### config.mk
export PLATFORM = asap7
export DESIGN_NAME = memory_stage_flat
export DESIGN_NICKNAME = d
export VERILOG_FILES = /design/src/rtl/memory_stage_if.sv /design/src/rtl/memory_stage.sv /design/src/flat_wrapper.sv
export SDC_FILE = /design/constraint.sdc
export NUM_CORES = 1
export LEC_CHECK = 0
export BUFFER_PORTS_ARGS = -buffer_cell BUFx2_ASAP7_75t_R
export CAP_MARGIN = 20
export CORE_MARGIN = 1
export CORE_UTILIZATION = 45
export CORNER = WC
export DETAILED_ROUTE_END_ITERATION = 8
export PLACE_DENSITY_LB_ADDON = 0.25
export SLEW_MARGIN = 20
export SYNTH_ARGS = -nofsm -noshare
export SYNTH_HDL_FRONTEND = slang
export SYNTH_SLANG_ARGS = --single-unit
### constraint.sdc
# times in ps, capacitances in fF
create_clock -name clk -period 381 [get_ports clk]
set_input_delay 38.1 -clock clk [delete_from_list [all_inputs] [get_ports clk]]
set_output_delay 38.1 -clock clk [all_outputs]
set_load 1 [all_outputs]
### src/rtl/memory_stage_if.sv
// EX/MEM entry, data-memory port and MEM/WB register of the memory stage.
// The master modport is the stage itself; slave is the surrounding pipeline/memory.
interface memory_stage_if #(
  parameter int DATA_W = 16,
  parameter int REG_W  = 3
);
  logic              ex_valid;
  logic [DATA_W-1:0] ex_alu_result;
  logic [DATA_W-1:0] ex_store_data;
  logic              ex_mem_read;
  logic              ex_mem_write;
  logic              ex_reg_write;
  logic [REG_W-1:0]  ex_write_reg;
  logic              stall;
  logic              dmem_req;
  logic              dmem_we;
  logic [DATA_W-1:0] dmem_addr;
  logic [DATA_W-1:0] dmem_wdata;
  logic              dmem_ack;
  logic [DATA_W-1:0] dmem_rdata;
  logic              wb_valid;
  logic              wb_reg_write;
  logic [DATA_W-1:0] wb_data;
  logic [REG_W-1:0]  wb_write_reg;
  logic              mem_err;

  modport master (
    input  ex_valid, ex_alu_result, ex_store_data, ex_mem_read, ex_mem_write,
           ex_reg_write, ex_write_reg, dmem_ack, dmem_rdata,
    output stall, dmem_req, dmem_we, dmem_addr, dmem_wdata,
           wb_valid, wb_reg_write, wb_data, wb_write_reg, mem_err
  );

  modport slave (
    output ex_valid, ex_alu_result, ex_store_data, ex_mem_read, ex_mem_write,
           ex_reg_write, ex_write_reg, dmem_ack, dmem_rdata,
    input  stall, dmem_req, dmem_we, dmem_addr, dmem_wdata,
           wb_valid, wb_reg_write, wb_data, wb_write_reg, mem_err
  );
endinterface

### src/rtl/memory_stage.sv
// Pipeline memory stage: ALU results pass straight to MEM/WB, loads/stores
// hold the pipeline in ACCESS until the memory acks or the wait times out.
module memory_stage #(
  parameter int DATA_W  = 16,
  parameter int REG_W   = 3,
  parameter int TIMEOUT = 15
) (
  input logic           clk,
  input logic           rst,
  memory_stage_if.master bus
);
  localparam int CNT_W = (TIMEOUT > 0) ? $clog2(TIMEOUT + 1) : 1;

  typedef enum logic {IDLE, ACCESS} stateT;

  stateT             state, stateNext;
  logic [CNT_W-1:0]  waitCnt, waitCntNext;
  logic [DATA_W-1:0] capAddr, capAddrNext;
  logic [DATA_W-1:0] capWdata, capWdataNext;
  logic              capWe, capWeNext;
  logic              capLoad, capLoadNext;
  logic              capRegWrite, capRegWriteNext;
  logic [REG_W-1:0]  capWriteReg, capWriteRegNext;
  logic              wbValid, wbValidNext;
  logic              wbRegWrite, wbRegWriteNext;
  logic [DATA_W-1:0] wbData, wbDataNext;
  logic [REG_W-1:0]  wbWriteReg, wbWriteRegNext;
  logic              memErr, memErrNext;

  always_ff @(posedge clk or negedge rst) begin
    if (!rst) begin
      state <= IDLE;
    end else begin
      state <= stateNext;
    end
  end

  always_ff @(posedge clk or negedge rst) begin
    if (!rst) begin
      waitCnt     <= '0;
      capAddr     <= '0;
      capWdata    <= '0;
      capWe       <= 1'b0;
      capLoad     <= 1'b0;
      capRegWrite <= 1'b0;
      capWriteReg <= '0;
      wbValid     <= 1'b0;
      wbRegWrite  <= 1'b0;
      wbData      <= '0;
      wbWriteReg  <= '0;
      memErr      <= 1'b0;
    end else begin
      waitCnt     <= waitCntNext;
      capAddr     <= capAddrNext;
      capWdata    <= capWdataNext;
      capWe       <= capWeNext;
      capLoad     <= capLoadNext;
      capRegWrite <= capRegWriteNext;
      capWriteReg <= capWriteRegNext;
      wbValid     <= wbValidNext;
      wbRegWrite  <= wbRegWriteNext;
      wbData      <= wbDataNext;
      wbWriteReg  <= wbWriteRegNext;
      memErr      <= memErrNext;
    end
  end

  always_comb begin
    stateNext       = state;
    waitCntNext     = waitCnt;
    capAddrNext     = capAddr;
    capWdataNext    = capWdata;
    capWeNext       = capWe;
    capLoadNext     = capLoad;
    capRegWriteNext = capRegWrite;
    capWriteRegNext = capWriteReg;
    wbValidNext     = 1'b0;
    wbRegWriteNext  = wbRegWrite;
    wbDataNext      = wbData;
    wbWriteRegNext  = wbWriteReg;
    memErrNext      = memErr;
    case (state)
      IDLE: begin
        if (bus.ex_valid) begin
          if (bus.ex_mem_read || bus.ex_mem_write) begin
            stateNext       = ACCESS;
            waitCntNext     = '0;
            capAddrNext     = bus.ex_alu_result;
            capWdataNext    = bus.ex_store_data;
            // A read+write request is malformed: treat it as a store and flag it
            capWeNext       = bus.ex_mem_write;
            capLoadNext     = bus.ex_mem_read && !bus.ex_mem_write;
            capRegWriteNext = bus.ex_reg_write;
            capWriteRegNext = bus.ex_write_reg;
            if (bus.ex_mem_read && bus.ex_mem_write) begin
              memErrNext = 1'b1;
            end
          end else begin
            wbValidNext    = 1'b1;
            wbDataNext     = bus.ex_alu_result;
            wbRegWriteNext = bus.ex_reg_write;
            wbWriteRegNext = bus.ex_write_reg;
          end
        end
      end
      ACCESS: begin
        if (bus.dmem_ack) begin
          stateNext      = IDLE;
          wbValidNext    = 1'b1;
          wbWriteRegNext = capWriteReg;
          if (capLoad) begin
            wbDataNext     = bus.dmem_rdata;
            wbRegWriteNext = capRegWrite;
          end else begin
            wbDataNext     = capAddr;
            wbRegWriteNext = 1'b0;
          end
        end else if (waitCnt == CNT_W'(TIMEOUT)) begin
          // Abandoned access: retire without a register write
          stateNext      = IDLE;
          wbValidNext    = 1'b1;
          wbDataNext     = capAddr;
          wbRegWriteNext = 1'b0;
          wbWriteRegNext = capWriteReg;
          memErrNext     = 1'b1;
        end else begin
          waitCntNext = waitCnt + 1'b1;
        end
      end
      default: stateNext = IDLE;
    endcase
  end

  assign bus.stall        = (state == ACCESS);
  assign bus.dmem_req     = (state == ACCESS);
  assign bus.dmem_we      = (state == ACCESS) && capWe;
  assign bus.dmem_addr    = capAddr;
  assign bus.dmem_wdata   = capWdata;
  assign bus.wb_valid     = wbValid;
  assign bus.wb_reg_write = wbRegWrite;
  assign bus.wb_data      = wbData;
  assign bus.wb_write_reg = wbWriteReg;
  assign bus.mem_err      = memErr;
endmodule
### src/flat_wrapper.sv
// flat-port wrapper written by rule: the top's interface ports become plain ports
module memory_stage_flat 
#(
  parameter int DATA_W  = 16,
  parameter int REG_W   = 3,
  parameter int TIMEOUT = 15
)
  (clk, rst, bus_ex_valid, bus_ex_alu_result, bus_ex_store_data, bus_ex_mem_read, bus_ex_mem_write, bus_ex_reg_write, bus_ex_write_reg, bus_dmem_ack, bus_dmem_rdata, bus_stall, bus_dmem_req, bus_dmem_we, bus_dmem_addr, bus_dmem_wdata, bus_wb_valid, bus_wb_reg_write, bus_wb_data, bus_wb_write_reg, bus_mem_err);
  memory_stage_if #(.DATA_W(DATA_W), .REG_W(REG_W)) bus_i ();
  input logic clk;
  input logic rst;
  input wire logic [$bits(bus_i.ex_valid)-1:0] bus_ex_valid;
  input wire logic [$bits(bus_i.ex_alu_result)-1:0] bus_ex_alu_result;
  input wire logic [$bits(bus_i.ex_store_data)-1:0] bus_ex_store_data;
  input wire logic [$bits(bus_i.ex_mem_read)-1:0] bus_ex_mem_read;
  input wire logic [$bits(bus_i.ex_mem_write)-1:0] bus_ex_mem_write;
  input wire logic [$bits(bus_i.ex_reg_write)-1:0] bus_ex_reg_write;
  input wire logic [$bits(bus_i.ex_write_reg)-1:0] bus_ex_write_reg;
  input wire logic [$bits(bus_i.dmem_ack)-1:0] bus_dmem_ack;
  input wire logic [$bits(bus_i.dmem_rdata)-1:0] bus_dmem_rdata;
  output wire logic [$bits(bus_i.stall)-1:0] bus_stall;
  output wire logic [$bits(bus_i.dmem_req)-1:0] bus_dmem_req;
  output wire logic [$bits(bus_i.dmem_we)-1:0] bus_dmem_we;
  output wire logic [$bits(bus_i.dmem_addr)-1:0] bus_dmem_addr;
  output wire logic [$bits(bus_i.dmem_wdata)-1:0] bus_dmem_wdata;
  output wire logic [$bits(bus_i.wb_valid)-1:0] bus_wb_valid;
  output wire logic [$bits(bus_i.wb_reg_write)-1:0] bus_wb_reg_write;
  output wire logic [$bits(bus_i.wb_data)-1:0] bus_wb_data;
  output wire logic [$bits(bus_i.wb_write_reg)-1:0] bus_wb_write_reg;
  output wire logic [$bits(bus_i.mem_err)-1:0] bus_mem_err;
  assign bus_i.ex_valid = bus_ex_valid;
  assign bus_i.ex_alu_result = bus_ex_alu_result;
  assign bus_i.ex_store_data = bus_ex_store_data;
  assign bus_i.ex_mem_read = bus_ex_mem_read;
  assign bus_i.ex_mem_write = bus_ex_mem_write;
  assign bus_i.ex_reg_write = bus_ex_reg_write;
  assign bus_i.ex_write_reg = bus_ex_write_reg;
  assign bus_i.dmem_ack = bus_dmem_ack;
  assign bus_i.dmem_rdata = bus_dmem_rdata;
  assign bus_stall = bus_i.stall;
  assign bus_dmem_req = bus_i.dmem_req;
  assign bus_dmem_we = bus_i.dmem_we;
  assign bus_dmem_addr = bus_i.dmem_addr;
  assign bus_dmem_wdata = bus_i.dmem_wdata;
  assign bus_wb_valid = bus_i.wb_valid;
  assign bus_wb_reg_write = bus_i.wb_reg_write;
  assign bus_wb_data = bus_i.wb_data;
  assign bus_wb_write_reg = bus_i.wb_write_reg;
  assign bus_mem_err = bus_i.mem_err;
  memory_stage #(.DATA_W(DATA_W), .REG_W(REG_W), .TIMEOUT(TIMEOUT)) u_core (.clk(clk), .rst(rst), .bus(bus_i));
endmodule
# Word level (Yosys, flattened, before mapping)
# Index checks and enable logic that the tools add are counted.
# W data, S select, Z words.
[word_totals]
output_inout_bits = 57
regBits = 65
[op_classes]
addsub = 1
n_eq_ne = 9
n_mux = 38
reduce_logical = 9
n_bitwise = 1
[ops]
columns = ["op", "count"]
rows = [
  ["$mux W16", 5],
  ["$pmux W16 S2", 1],
  ["$mux W1", 18],
  ["$mux W4", 4],
  ["$mux W3", 4],
  ["$ne A2 B2 Y1 const B", 5],
  ["$pmux W1 S2", 4],
  ["$pmux W4 S2", 1],
  ["$pmux W3 S2", 1],
  ["$reduce_and A3 Y1", 2],
  ["$reduce_and A5 Y1", 1],
  ["$add A4 B1 Y4 const B", 1],
  ["$eq A4 B4 Y1 const B", 1],
  ["$ne A2 B1 Y1 const B", 2],
  ["$reduce_and A4 Y1", 1],
  ["$logic_and A1 B1 Y1", 3],
  ["$ne A3 B3 Y1 const B", 1],
  ["$logic_not A1 Y1", 1],
  ["$logic_or A1 B1 Y1", 1],
  ["$not A1 Y1", 1],
]

# Longest topological paths before layout
# Gate-level depths: netlist of the first run.
[depth]
ltp_word = 5
mapped_depth = 6
depth_no_buf = 4

# Worst setup path before layout of the first run
# No wires, ideal clock.
[synth_timing]
path_type = "reg-to-reg"
start = "register u_core.state (netlist: u_core.bus.dmem_req)"
end = "register u_core.capWdata[5] (netlist: u_core.bus.dmem_wdata[5])"
n_path_buf = 2
setup_slack_ps = 2.0
t_required_ps = 346.9
synth_period_minus_slack_ps = 379.0
t_arrival_ps = 344.9
path_stages_with_launch = 6
setup_ps = 34.1
path_cell_list = "DFFASRHQNx1 BUFx2 AND2x2 NAND2x1 BUFx2 OA21x2"
[synth_via]
elab_chain_cells = 2
[synth_lines]
columns = ["element", "line_no", "text"]
rows = [
  ["start: declaration", "memory_stage.sv:16", "stateT state, stateNext;"],
  ["start signal: assignment", "memory_stage.sv:34", "state <= stateNext;"],
  ["$not A1 Y1 (no line)", "-", ""],
  ["$reduce_and A3 Y1 (no line)", "-", ""],
  ["end signal: assignment", "memory_stage.sv:55", "capWdata <= capWdataNext;"],
  ["end: declaration", "memory_stage.sv:19", "logic [DATA_W-1:0] capWdata, capWdataNext;"],
]
# No other way between the ends.
# A chain may end at the register's enable or synchronous reset.

# Worst setup path after layout of the first run
[layout_timing]
start = "register u_core.waitCnt[2]"
end = "register u_core.wbData[13] (netlist: u_core.bus.wb_data[13])"
[layout_via]
elab_chain_cells = 3
[layout_lines]
columns = ["element", "line_no", "text"]
rows = [
  ["start: declaration", "memory_stage.sv:17", "logic [CNT_W-1:0] waitCnt, waitCntNext;"],
  ["start signal: assignment", "memory_stage.sv:53", "waitCnt <= waitCntNext;"],
  ["$eq A4 B4 Y1", "memory_stage.sv:118", "end else if (waitCnt == CNT_W'(TIMEOUT)) begin"],
  ["$ne A3 B3 Y1 (no line)", "-", ""],
  ["$reduce_and A3 Y1 (no line)", "-", ""],
  ["end signal: assignment", "memory_stage.sv:62", "wbData <= wbDataNext;"],
  ["end: declaration", "memory_stage.sv:26", "logic [DATA_W-1:0] wbData, wbDataNext;"],
]
# No other way between the ends.

==> results.md, run 1 <==
- The flow ran to the end, and the final reports show no timing, DRC or antenna violations.
- After synthesis, the most frequently instantiated cells are 78 x INVx1, 65 x DFFASRHQNx1, 38 x AO21x1.
- The count of standard-cell rows is 39.
- Compared with the post-synthesis result, the final layout area differs by 39.2%.
- The synthesized area is around 51 um^2.
- Setup repair after global routing could not meet its margin everywhere.
- After routing, the total negative slack on setup checks comes to 0 ps.
- Once the floorplan was initialized, standard cells occupied between 40 and 50% of the core.
- Data on the critical path is required at its endpoint by roughly 440 ps.
- The post-route netlist has 47.6% of its cells at a drive strength greater than 1.
- Entering global routing, the biggest net connects 30 pins.
- The top achievable clock speed is approximately 2700 MHz.
- Of all cell types, the one taking the most synthesized area is DFFASRHQNx1.
- The H-tree was split into 3 levels.
- The starting DRC count in detailed routing is about 140.
- Setup violations remaining at the end of the flow were counted as 0.
- The max-slew violation count is 0.
- The via count of the first global-routing pass was between 4000 and 5000.
- The highest layer used for signal routing is M5.
- The path class of the lowest-slack min-delay path is input port to async pin.
- The worst supply voltage drop on vdd is 3.99 mV.
- At the worst endpoint, the arrival time is 433 ps.
- The capture instance of the worst register-to-register path is u_core.bus.wb_data[13].
- The total number of nets in the final design is about 700.
- The multi-input combinational cell area is approximately 20 um^2.
- In the final layout, flip-flops and latches occupy about 25 um^2.
- After synthesis, the mean cell area works out to 0.139 um^2.
- The worst path needs approximately 370 ps of the cycle, external delays included.
- After detailed routing, the wire length on M2 is around 400 um.
- The startpoint identified for the worst register-to-register timing path is u_core.waitCnt[2].
- The wire-length estimate of the detail-placed layout is about 840 um.
- INVx1 is the most common cell in the netlist.
- After technology mapping, the gate count stands at 365.
- The routed wire length on M3 is between 500 and 600 um.
- Tracing the worst setup path back leads to its startpoint at u_core.waitCnt[2].
- Across every metal layer, demand over resource in global routing totals under 10%.
- The critical path goes through OR5x1 -> OA221x2 -> BUFx6f -> OAI21x1.
- The final cycle utilization of the critical path is between 90% and 100%.
- The later pin in the worst-skew pair is clocked with a latency of ~92 ps.
- After routing the design area is 70.6 um^2.
- Routability-driven placement finished with a final weighted congestion of approximately 0.55.
- Across the run, the number of max-cap violations was 0.
- Power spread over the standard cell area amounts to approximately 7600 mW/mm^2.
- The detailed-routed wire length on M4 is around 110 um.
- The setup clock skew after layout is just under 7 ps.
- The repair_antennas step left the layout with diodes totalling 0.
- The unique cell type count in the Yosys netlist is 25.
- The reg2reg setup slack is between 9 and 10 ps.
- The endpoint type of the worst setup path is a flip-flop.
- about 120 I/O pins were placed.
- Clock tree synthesis found a total of 65 sinks.
- The count of nets left with antenna violations once routing finished came out at 0.
- TritonCTS built the clock tree.
- The critical path class is flip-flop to flip-flop.
- The sum of overflow across all layers after global routing is 0.
- For this run, the slowest stage of the critical path takes approximately 100 ps.
- The number of hold violations in the final report is 0.
- The slowest cell on the critical path is DFFASRHQNx1.
- In this run the horizontal extent of the chip is roughly 13 um.
- Following the worst setup path forward leads to its endpoint at u_core.bus.wb_data[13].
- The most frequently used flop master after synthesis is DFFASRHQNx1.
- The highest net fanout along the worst path is 12.
- The total vias in the final route is approximately 4200.
- The post-synthesis sequential area ratio is between 40% and 50%.
- The slew of the pin with the lowest slew margin is approximately 160 ps.
- The instance area after placement is between 60 and 70 um^2.
- The launching element type of the critical path is a flip-flop.
- The per-cell via count in the routed design is 6.02.
- The detailed-route wire length is ~1200 um.
- The worst max-slew margin expressed relative to the limit is about half.
- The global-route wire length before repair is 1890 um.
- The maximum root-to-sink buffer count is 2.
- The first TritonRoute pass finished after 4 iterations.
- The count of buffers added on input and output ports is roughly 110.
- The worst register-to-register path has a depth of 4.
- TritonCTS created 9 clock buffers.
- Dividing the detail-routed wire length by the instance count gives about 1.7 um.
- The share of synthesized area in the top cell type comes to roughly 49%.
- The number of synthesis warnings is 1.
- Clock-pin slew was measured on the worst setup and hold paths at 47 ps.
- After detailed routing, the number of remaining DRC violations is 0.
- The area enclosed by the die boundary is 159 um^2.
- The clock root buffer is BUFx2.
- The area of the placeable core is 111 um^2.
- The leakage dissipation is approximately 700 nW.
- By area the synthesized netlist is led by DFFASRHQNx1 49%, INVx1 6.7%, AO21x1 6.5%.
- The async set-or-reset flop fraction in the synthesized netlist is between 90% and 100%.
- The post-synthesis sequential element count is 65.
- The vertical die dimension is 12.6 um.
- The number of filler cells placed in the layout is 611.
==> metal layers <==
metal  up-vias  GRT usage (%)
M1        1611              -
M2        2222           19.1
M3         305           18.3
M4          90           2.61
M5           0           4.87
M6           0              0
M7           -              0
==> power by group <==
part / total [mW] / switching [mW] / internal (mW)
Sequential: 0.212 / 0.0169 / 0.194
Combinational: 0.237 / 0.117 / 0.119
Clock: 0.0877 / 0.0498 / 0.0379
==> layout make-up <==
| cell class | instances | area share [%] |
|---|---|---|
| flip-flops and latches | 65 | 34.9 |
| repair buffers | 207 | 22.7 |
| inverters | 80 | 5.02 |
| multi-input cells | 194 | 28.5 |
| well taps | 78 | 3.22 |
| clock buffers | 13 | 1.67 |
| tie cells | 65 | 4.03 |
==> worst min-delay path by stage <==
stage	cells after the start	endpoint	slack [ps]
5_1_grt	4	u_core.waitCnt[0]	1
3_5_place_dp	1	u_core.bus.dmem_addr[3]	59
6_report	4	u_core.bus.dmem_addr[1]	5
3_3_place_gp	1	u_core.bus.dmem_addr[3]	58
4_1_cts	4	u_core.bus.wb_data[11]	2
2_1_floorplan	0	u_core.bus.dmem_addr[0]	10
==> stage by stage <==
| stage | hold slack [ps] | util [%] | setup slack (ps) | cells | total power, mW |
|---|---|---|---|---|---|
| 5_1_grt | 1.48 | 63.4 | -0.0788 | 702 | 0.558 |
| 3_3_place_gp | 58.3 | 57.5 | 19.8 | 620 | 0.437 |
| 6_report | 4.90 | 63.4 | 9.80 | 702 | 0.536 |
| 3_5_place_dp | 58.8 | 57.5 | 13.8 | 620 | 0.439 |
| 2_1_floorplan | 9.85 | - | 1.96 | 429 | 0.368 |
| 4_1_cts | 1.74 | 62.8 | 5.59 | 697 | 0.535 |
==> worst max-delay path, delay by kind of cell, from the launching register on <==
family / cells / cell delay, ps
AO/OA/AOI/OAI: 2 / 94
buffers and inverters: 1 / 51
flip-flops: 1 / 102
AND/OR/NAND/NOR: 1 / 88
==> kinds of logic after synthesis <==
logic type / after synthesis / share of synthesized area [%]
flops: 65 / 48.5
buf+inv: 105 / 11.8
simple gates: 90 / 16.8
compound gates: 104 / 22.8
other cells: 1 / 0.0862
==> placed cells by master, fill, tap and decap left out, types with 2 or more instances in the layout <==
cell	netlist	layout
OA211x2	17	17
BUFx6f	1	10
OR4x1	3	3
AO21x1	38	38
NAND2x2	10	10
INVx2	2	3
TIEHIx1	1	65
NAND2x1	12	12
OA21x2	8	8
BUFx2	21	199
NOR2x1	25	24
AOI21x1	2	2
INVx1	78	77
AO32x1	2	2
AND2x2	32	32
DFFASRHQNx1	65	65
AO221x1	17	17
BUFx3	0	7
OR2x2	5	5
OAI21x1	18	18
==> timing repair <==
item / 4_1_cts / 5_1_grt
setup buffers: 3 / 2
endpoints found under the setup margin: 2 / 6
hold buffers: 61 / 3
gates cloned: 0 / 0
hold endpoints to repair: 74 / 3
resized for setup: 0 / 6
Note: power is estimated with default switching activity, not from simulation.
==> inputs of run 2 (changes only) <==
- CORE_UTILIZATION: 45 -> 37
==> run 2 against run 1 <==
Hold slack improved by 0.51 ps. Largest power group unchanged. Critical endpoint is now bus_dmem_we. Highest routed layer unchanged. Fmax decreased by 0.85%. Sequential power hardly changed. First-iteration DRC count fell by 35%. Largest cell class unchanged. Register-to-register slack worse by 3 ps.
==> results.md, run 2 (synthesis results as in run 1) <==
- The count of nets left with antenna violations after detail routing came to 0 (unchanged).
- The final count of negative-setup-slack endpoints is 0 (unchanged).
- The M4 layer usage reported by global route is 2.98% (+0.36 points).
- The number of remaining DRC errors is 0 (unchanged).
- The final cycle utilization of the critical path is 98.3% (+0.84 points).
- The pin count of the biggest net entering global routing is 33 (+10%).
- The number of violations of the max-capacitance limit is 0 (unchanged).
- The number of placed cells counting well taps came to 631 (+1.8%).
- The maximum level of the CTS H-tree was 3 (unchanged).
- The post-placement worst setup slack is 11.8 ps (-2.02 ps).
- The combined global-route utilization of all metal layers was 7.98% (-1.1 points).
- The global-route track usage on M3 is 15.4% (-2.9 points).
- Setup repair after global routing could not meet its margin everywhere.
- The top achievable clock speed is 2670 MHz (-0.85%).
- The highest net fanout along the worst path came to 4 (-8).
- The detailed-route wire length came to 1220 um (+4.9%).
- The number of sinks on the clock net is 65 (unchanged).
- The average wire per standard cell is 1.75 um (+5.5%).
- The total number of nets in the final design was 665 (-2.2%).
- The most congested layer reported by global routing is M2.
- The area enclosed by the die boundary is 188 um^2 (+18%).
- The power per cell area is 8220 mW/mm^2 (+8.3%).
- The number of antenna diodes came to 0 (unchanged).
- The run finished with clean final reports.
- The max-slew violation count is 0 (unchanged).
- The worst max-slew margin expressed relative to the limit is 32.7% (-18 points).
- The reg2reg setup slack is 7 ps (-3 ps).
- The number of hold violations in the final report is 0 (unchanged).
- The minimum setup slack in the final design is 6.61 ps (-3.19 ps).
- In the layout the commonest cells are 175 x BUFx2, 77 x INVx1, 65 x DFFASRHQNx1, 65 x TIEHIx1, 38 x AO21x1.
- The global-route wire length before repair is 1920 um (+1.5%).
- The post-CTS clock slew at the launch and capture registers of the worst setup and hold paths is 33 ps (-14 ps).
- Leaving out fill and tap cells, the most frequent cell in the layout is BUFx2.
- The starting density of the core is 37.5% (-8.1 points).
- The overall power after layout is 0.581 mW (+8.4%).
- The final standard cell utilization of the core is 52.2% (-11 points).
- The count of input and output buffers is 114 (unchanged).
- The time the final worst path needs with I/O delays and setup was 374 ps (+3.19 ps).
- The die extent in x was 13.7 um (+8.6%).
- The final design instance area without fill was 70.7 um^2 (+0.10%).
- The per-cell via count in the routed design is 5.91 (-1.8%).
- The clock root buffer is BUFx4.
- The required time of the critical path is 343 ps (-100 ps).
- Relative to the synthesized area, the layout overhead comes to 39.3%.
- STA classifies the critical path endpoint as an output port.
- The number of cells in the finished layout apart from fillers is 698 (-0.57%).
- The fraction of final layout cells sized beyond drive strength 1 is 46.7% (-0.86 points).
- The via count of the first global-routing pass is 4007 (-3.2%).
- The final total negative setup slack is 0 ps (unchanged).
- The post-detailed-placement half-perimeter wirelength is 866 um (+3.3%).
- The weighted congestion reported at the end of routability-driven placement is 0.541 (-0.75%).
- The launching element type of the critical path is a flip-flop.
- The number of I/O pins is 115 (unchanged).
- The maximum root-to-sink buffer count is 2 (unchanged).
- The total vias in the final route is 4127 (-2.4%).
- The worst supply voltage drop on vdd came to 2.98 mV (-25%).
- The instance area after placement is 64.4 um^2 (+0.43%).
- The starting DRC count in detailed routing is 88 (-35%).
- The setup path with the least slack is of type flip-flop to output port.
- The slew of the pin with the lowest slew margin is 215 ps (+57.0 ps).
- The path class of the lowest-slack min-delay path is input port to flip-flop.
- The M2 track utilization from global routing is 16.9% (-2.2 points).
- The CTS tree is built.
- The clock insertion delay at the later pin of the skew report is 91 ps (about the same).
- The setup clock skew after layout is 6.98 ps (+0.0664 ps).
- The vertical die dimension is 13.7 um (+8.6%).
- The worst hold-check slack was 5.41 ps (+0.509 ps).
- The count of standard-cell rows is 43 (+10%).
- The leakage dissipation is 686 nW (+0.83%).
- The number of filler cells placed in the layout was 740 (+21%).
- The endpoint arrival time on the critical path was 336 ps (-96 ps).
- The sum of overflow across all layers after global routing was 0 (unchanged).
- The first-pass iteration count of the detailed router is 4 (unchanged).
- The number of clock buffers inserted by TritonCTS is 9 (unchanged).
- The area of the placeable core is 135 um^2 (+22%).
## run 2: what timing repair did
item                       CTS  global route
gates cloned                 0             3
hold endpoints to repair    63            10
setup endpoints to repair    2            46
hold buffers                35            10
gates resized for setup      2            15
pin swaps                    0             1
setup buffers                0             3
## run 2: layer usage
metal / part of all wire [%] / wire length [um]
M2: 38 / 467
M3: 48 / 582
M4: 7.8 / 95
M5: 6.2 / 76
M6: 0 / 0
M7: 0 / 0
## run 2: final cells by class
| class | instances | area [um^2] | share of cell area (%) |
|---|---|---|---|
| Clock buffer | 16 | 2.10 | 2.97 |
| Inverter | 80 | 3.54 | 5.01 |
| Multi-Input combinational cell | 194 | 20.3 | 28.6 |
| Sequential cell | 65 | 24.6 | 34.9 |
| Tap cell | 86 | 2.51 | 3.55 |
| Tie cell | 65 | 2.84 | 4.02 |
| Timing Repair Buffer | 192 | 14.8 | 21.0 |
## run 2: worst max-delay path: stages, from the launching register on
cell         delay [ps]
DFFASRHQNx1         115
BUFx3                46
BUFx3                36
NOR2x2               18
BUFx3                30
## run 2: final timing paths
| kind | from | endpoint | depth (start not counted) |
|---|---|---|---|
| min | bus_ex_alu_result[8] | u_core.bus.dmem_addr[8] | 3 |
| max reg2reg | u_core.bus.dmem_req | u_core.bus.wb_data[1] | 6 |
| max in group asynchronous | rst | u_core.bus.dmem_addr[7] | 4 |
| max | u_core.bus.dmem_req | bus_dmem_we | 4 |
| min reg2reg | u_core.bus.mem_err | u_core.bus.mem_err | 1 |
| min in group asynchronous | rst | u_core.bus.dmem_req | 4 |
## run 2: power breakdown
| group | internal [mW] | total, mW | switching [mW] |
|---|---|---|---|
| clock | 0.0796 | 0.133 | 0.0536 |
| sequential | 0.195 | 0.212 | 0.0164 |
| combinational | 0.118 | 0.236 | 0.118 |
==> inputs of run 3 (changes only) <==
- BUFFER_PORTS_ARGS: -buffer_cell BUFx2_ASAP7_75t_R -> default
- DONT_BUFFER_PORTS: default -> 1
==> run 3 against run 2 <==
Via count fell by 3.3%. Die area unchanged. Largest power group is now sequential cells. Fmax decreased by 0.92%. Hold slack gained 0.15 ps. Combinational power is 15% lower.
==> results.md, run 3 (synthesis results as in run 1) <==
- The count of standard-cell rows is 43 (unchanged).
- The endpoint arrival time on the critical path is 440 ps (+103 ps).
- The number of violations of the max-capacitance limit is 0 (unchanged).
- The multi-input combinational cell area is 20.2 um^2 (-0.29%).
- From synthesis to final layout, the design area changed by 29.8%.
- The sequential cell area in the final layout is 24.6 um^2 (unchanged).
- The weighted congestion reported at the end of routability-driven placement came to 0.568 (+5.0%).
- The number of sinks on the clock net came to 65 (unchanged).
- The slew of the pin with the lowest slew margin was 192 ps (-23.6 ps).
- The number of clock buffers inserted by TritonCTS is 9 (unchanged).
- The total number of nets in the final design is 603 (-9.3%).
- The final cycle utilization of the critical path is 99.2% (+0.92 points).
- The starting density of the core is 37.5% (unchanged).
- The worst supply voltage drop on vdd was 2.99 mV (+0.16%).
- The setup path with the least slack is of type flip-flop to flip-flop.
- The setup clock skew after layout is 5.96 ps (-1.03 ps).
- TritonCTS built the clock tree.
- The switching power is 0.183 mW (-2.4%).
- The area of the placeable core is 135 um^2 (unchanged).
- The post-CTS clock slew at the launch and capture registers of the worst setup and hold paths is 33 ps (about the same).
- The signal on the critical path passes through OR5x1 -> OA221x2 -> BUFx6f -> OAI21x1.
- The top achievable clock speed is 2650 MHz (-0.92%).
- The leakage dissipation came to 610 nW (-11%).
- The combinational share of power was 38.1% (-2.5 points).
- The starting DRC count in detailed routing is 125 (+42%).
- The worst max-slew margin expressed relative to the limit came to 40.1% (+7.4 points).
- The post-detailed-placement half-perimeter wirelength is 788 um (-9.0%).
- The vertical die dimension is 13.7 um (unchanged).
- The maximum level of the CTS H-tree is 3 (unchanged).
- The number of antenna diodes is 0 (unchanged).
- The count of nets left with antenna violations after detail routing is 0 (unchanged).
- The switching part of the total power is 35.0% (+2.6 points).
- The fraction of final layout cells sized beyond drive strength 1 came to 40.7% (-6.0 points).
- The launching element type of the critical path is a flip-flop.
- In the layout the commonest cells are 119 x BUFx2, 77 x INVx1, 65 x DFFASRHQNx1, 65 x TIEHIx1, 38 x AO21x1.
- The power per cell area is 7950 mW/mm^2 (-3.3%).
- The number of remaining DRC errors is 0 (unchanged).
- The routed wire length on M3 is 537 um (-7.7%).
- The highest layer used for signal routing is M5.
- The via count of the first global-routing pass came to 3707 (-7.5%).
- The max-slew violation count is 0 (unchanged).
- The pin count of the biggest net entering global routing is 66 (+100%).
- The portion of total power attributed to the clock network is 21.6% (-1.3 points).
- The first-pass iteration count of the detailed router is 4 (unchanged).
- The worst hold path belongs to the class input port to flip-flop.
- The count of input and output buffers is 0 (-100%).
- The maximum root-to-sink buffer count came to 2 (unchanged).
- The number of filler cells placed in the layout is 688 (-7.0%).
- The number of I/O pins came to 115 (unchanged).
- The number of hold violations in the final report is 0 (unchanged).
- The die extent in x was 13.7 um (unchanged).
- The total vias in the final route was 3992 (-3.3%).
- The detailed-routed wire length on M4 is 149 um (+57%).
- The detailed-route wire length is 1190 um (-2.5%).
- The post-placement worst setup slack is 9.04 ps (-2.73 ps).
- The portion of total power attributed to sequential cells is 40.3% (+3.9 points).
- The worst setup path is captured at a flip-flop.
- The time the final worst path needs with I/O delays and setup was 378 ps (+3.49 ps).
- The global-route wire length before repair was 1870 um (-2.6%).
- Setup repair after global routing could not meet its margin everywhere.
- The area enclosed by the die boundary came to 188 um^2 (unchanged).
- The minimum setup slack in the final design came to 3.12 ps (-3.49 ps).
- The combined global-route utilization of all metal layers is 7.85% (-0.13 points).
- The final count of negative-setup-slack endpoints came to 0 (unchanged).
- The final standard cell utilization of the core came to 48.7% (-3.5 points).
- The required time of the critical path is 443 ps (+100 ps).
- The internal power summed over all cells came to 0.340 mW (-13%).
- The sum of overflow across all layers after global routing is 0 (unchanged).
- The run finished with clean final reports.
- The highest net fanout along the worst path was 8 (+4).
- The detailed-routing wirelength on M2 is 417 um (-11%).
- The library cell used most frequently in the layout, excluding fill and tap cells, is BUFx2.
- The root buffer cell chosen for the clock tree is BUFx4.
- The clock insertion delay at the later pin of the skew report is 91 ps (about the same).
- The average wire per standard cell was 1.87 um (+7.1%).
- The per-cell via count in the routed design is 6.28 (+6.2%).
- The delay of the slowest cell on the worst path came to 118 ps (+3 ps).
- The slowest stage of the critical path belongs to the cell DFFASRHQNx1.
==> run 3: routing by layer <==
metal	vias to the layer above	GRT usage (%)
M1	1460	-
M2	2113	16.4
M3	327	14.9
M4	92	3.29
M5	0	4.17
M6	0	0
M7	-	0
==> run 3: final timing paths <==
| path | to | startpoint | cells after the start | slack [ps] |
|---|---|---|---|---|
| worst max register to register | u_core.bus.wb_data[2] | u_core.bus.dmem_req | 4 | 3 |
| min in group asynchronous | u_core.bus.dmem_addr[15] | rst | 3 | 15 |
| max in group asynchronous | u_core.bus.dmem_wdata[3] | rst | 3 | 319 |
| worst min-delay path | u_core.bus.wb_data[14] | bus_dmem_rdata[14] | 4 | 6 |
| worst max-delay path | u_core.bus.wb_data[2] | u_core.bus.dmem_req | 4 | 3 |
| worst min register to register | u_core.bus.mem_err | u_core.bus.mem_err | 1 | 85 |
==> run 3: cell type report <==
type / count / area share [%]
inverter: 80 / 5.38
timing repair buffer: 130 / 15.9
clock inverter: 4 / 0.442
tap: 86 / 3.81
tie: 65 / 4.31
multi-input combinational: 194 / 30.6
clock buffer: 12 / 2.12
sequential: 65 / 37.4
==> run 3: critical path, delay by kind of cell, from the launching register on <==
kind / cells / cell delay (ps)
flip-flops: 1 / 118
AO/OA/AOI/OAI: 2 / 95
buffers and inverters: 1 / 53
AND/OR/NAND/NOR: 1 / 81
==> run 3: power by group through the flow <==
stage / logic (mW) / registers (mW) / clock network, mW
floorplan: 0.153 / 0.215 / 0
global placement: 0.171 / 0.214 / 0
detailed placement: 0.173 / 0.215 / 0
CTS: 0.194 / 0.211 / 0.116
global route: 0.212 / 0.213 / 0.121
finish: 0.200 / 0.211 / 0.113
==> run 3: timing repair <==
| action | in CTS | in global routing |
|---|---|---|
| setup endpoints to repair | 2 | 55 |
| setup buffers | 0 | 5 |
| gates cloned | 0 | 0 |
| hold endpoints to repair | 126 | 10 |
| hold buffers | 98 | 9 |
| pin swaps | 0 | 16 |
==> run 3: stage by stage <==
stage	cells	power (mW)	hold WS [ps]	cell area (um^2)	TNS [ps]
2_1_floorplan	429	0.368	9.85	53.6	0
3_3_place_gp	508	0.386	11.8	55.3	0
3_5_place_dp	508	0.388	11.6	55.3	0
4_1_cts	622	0.521	0.0661	64.4	0
5_1_grt	636	0.546	0.285	65.9	-97.5
6_report	636	0.524	5.57	65.9	0
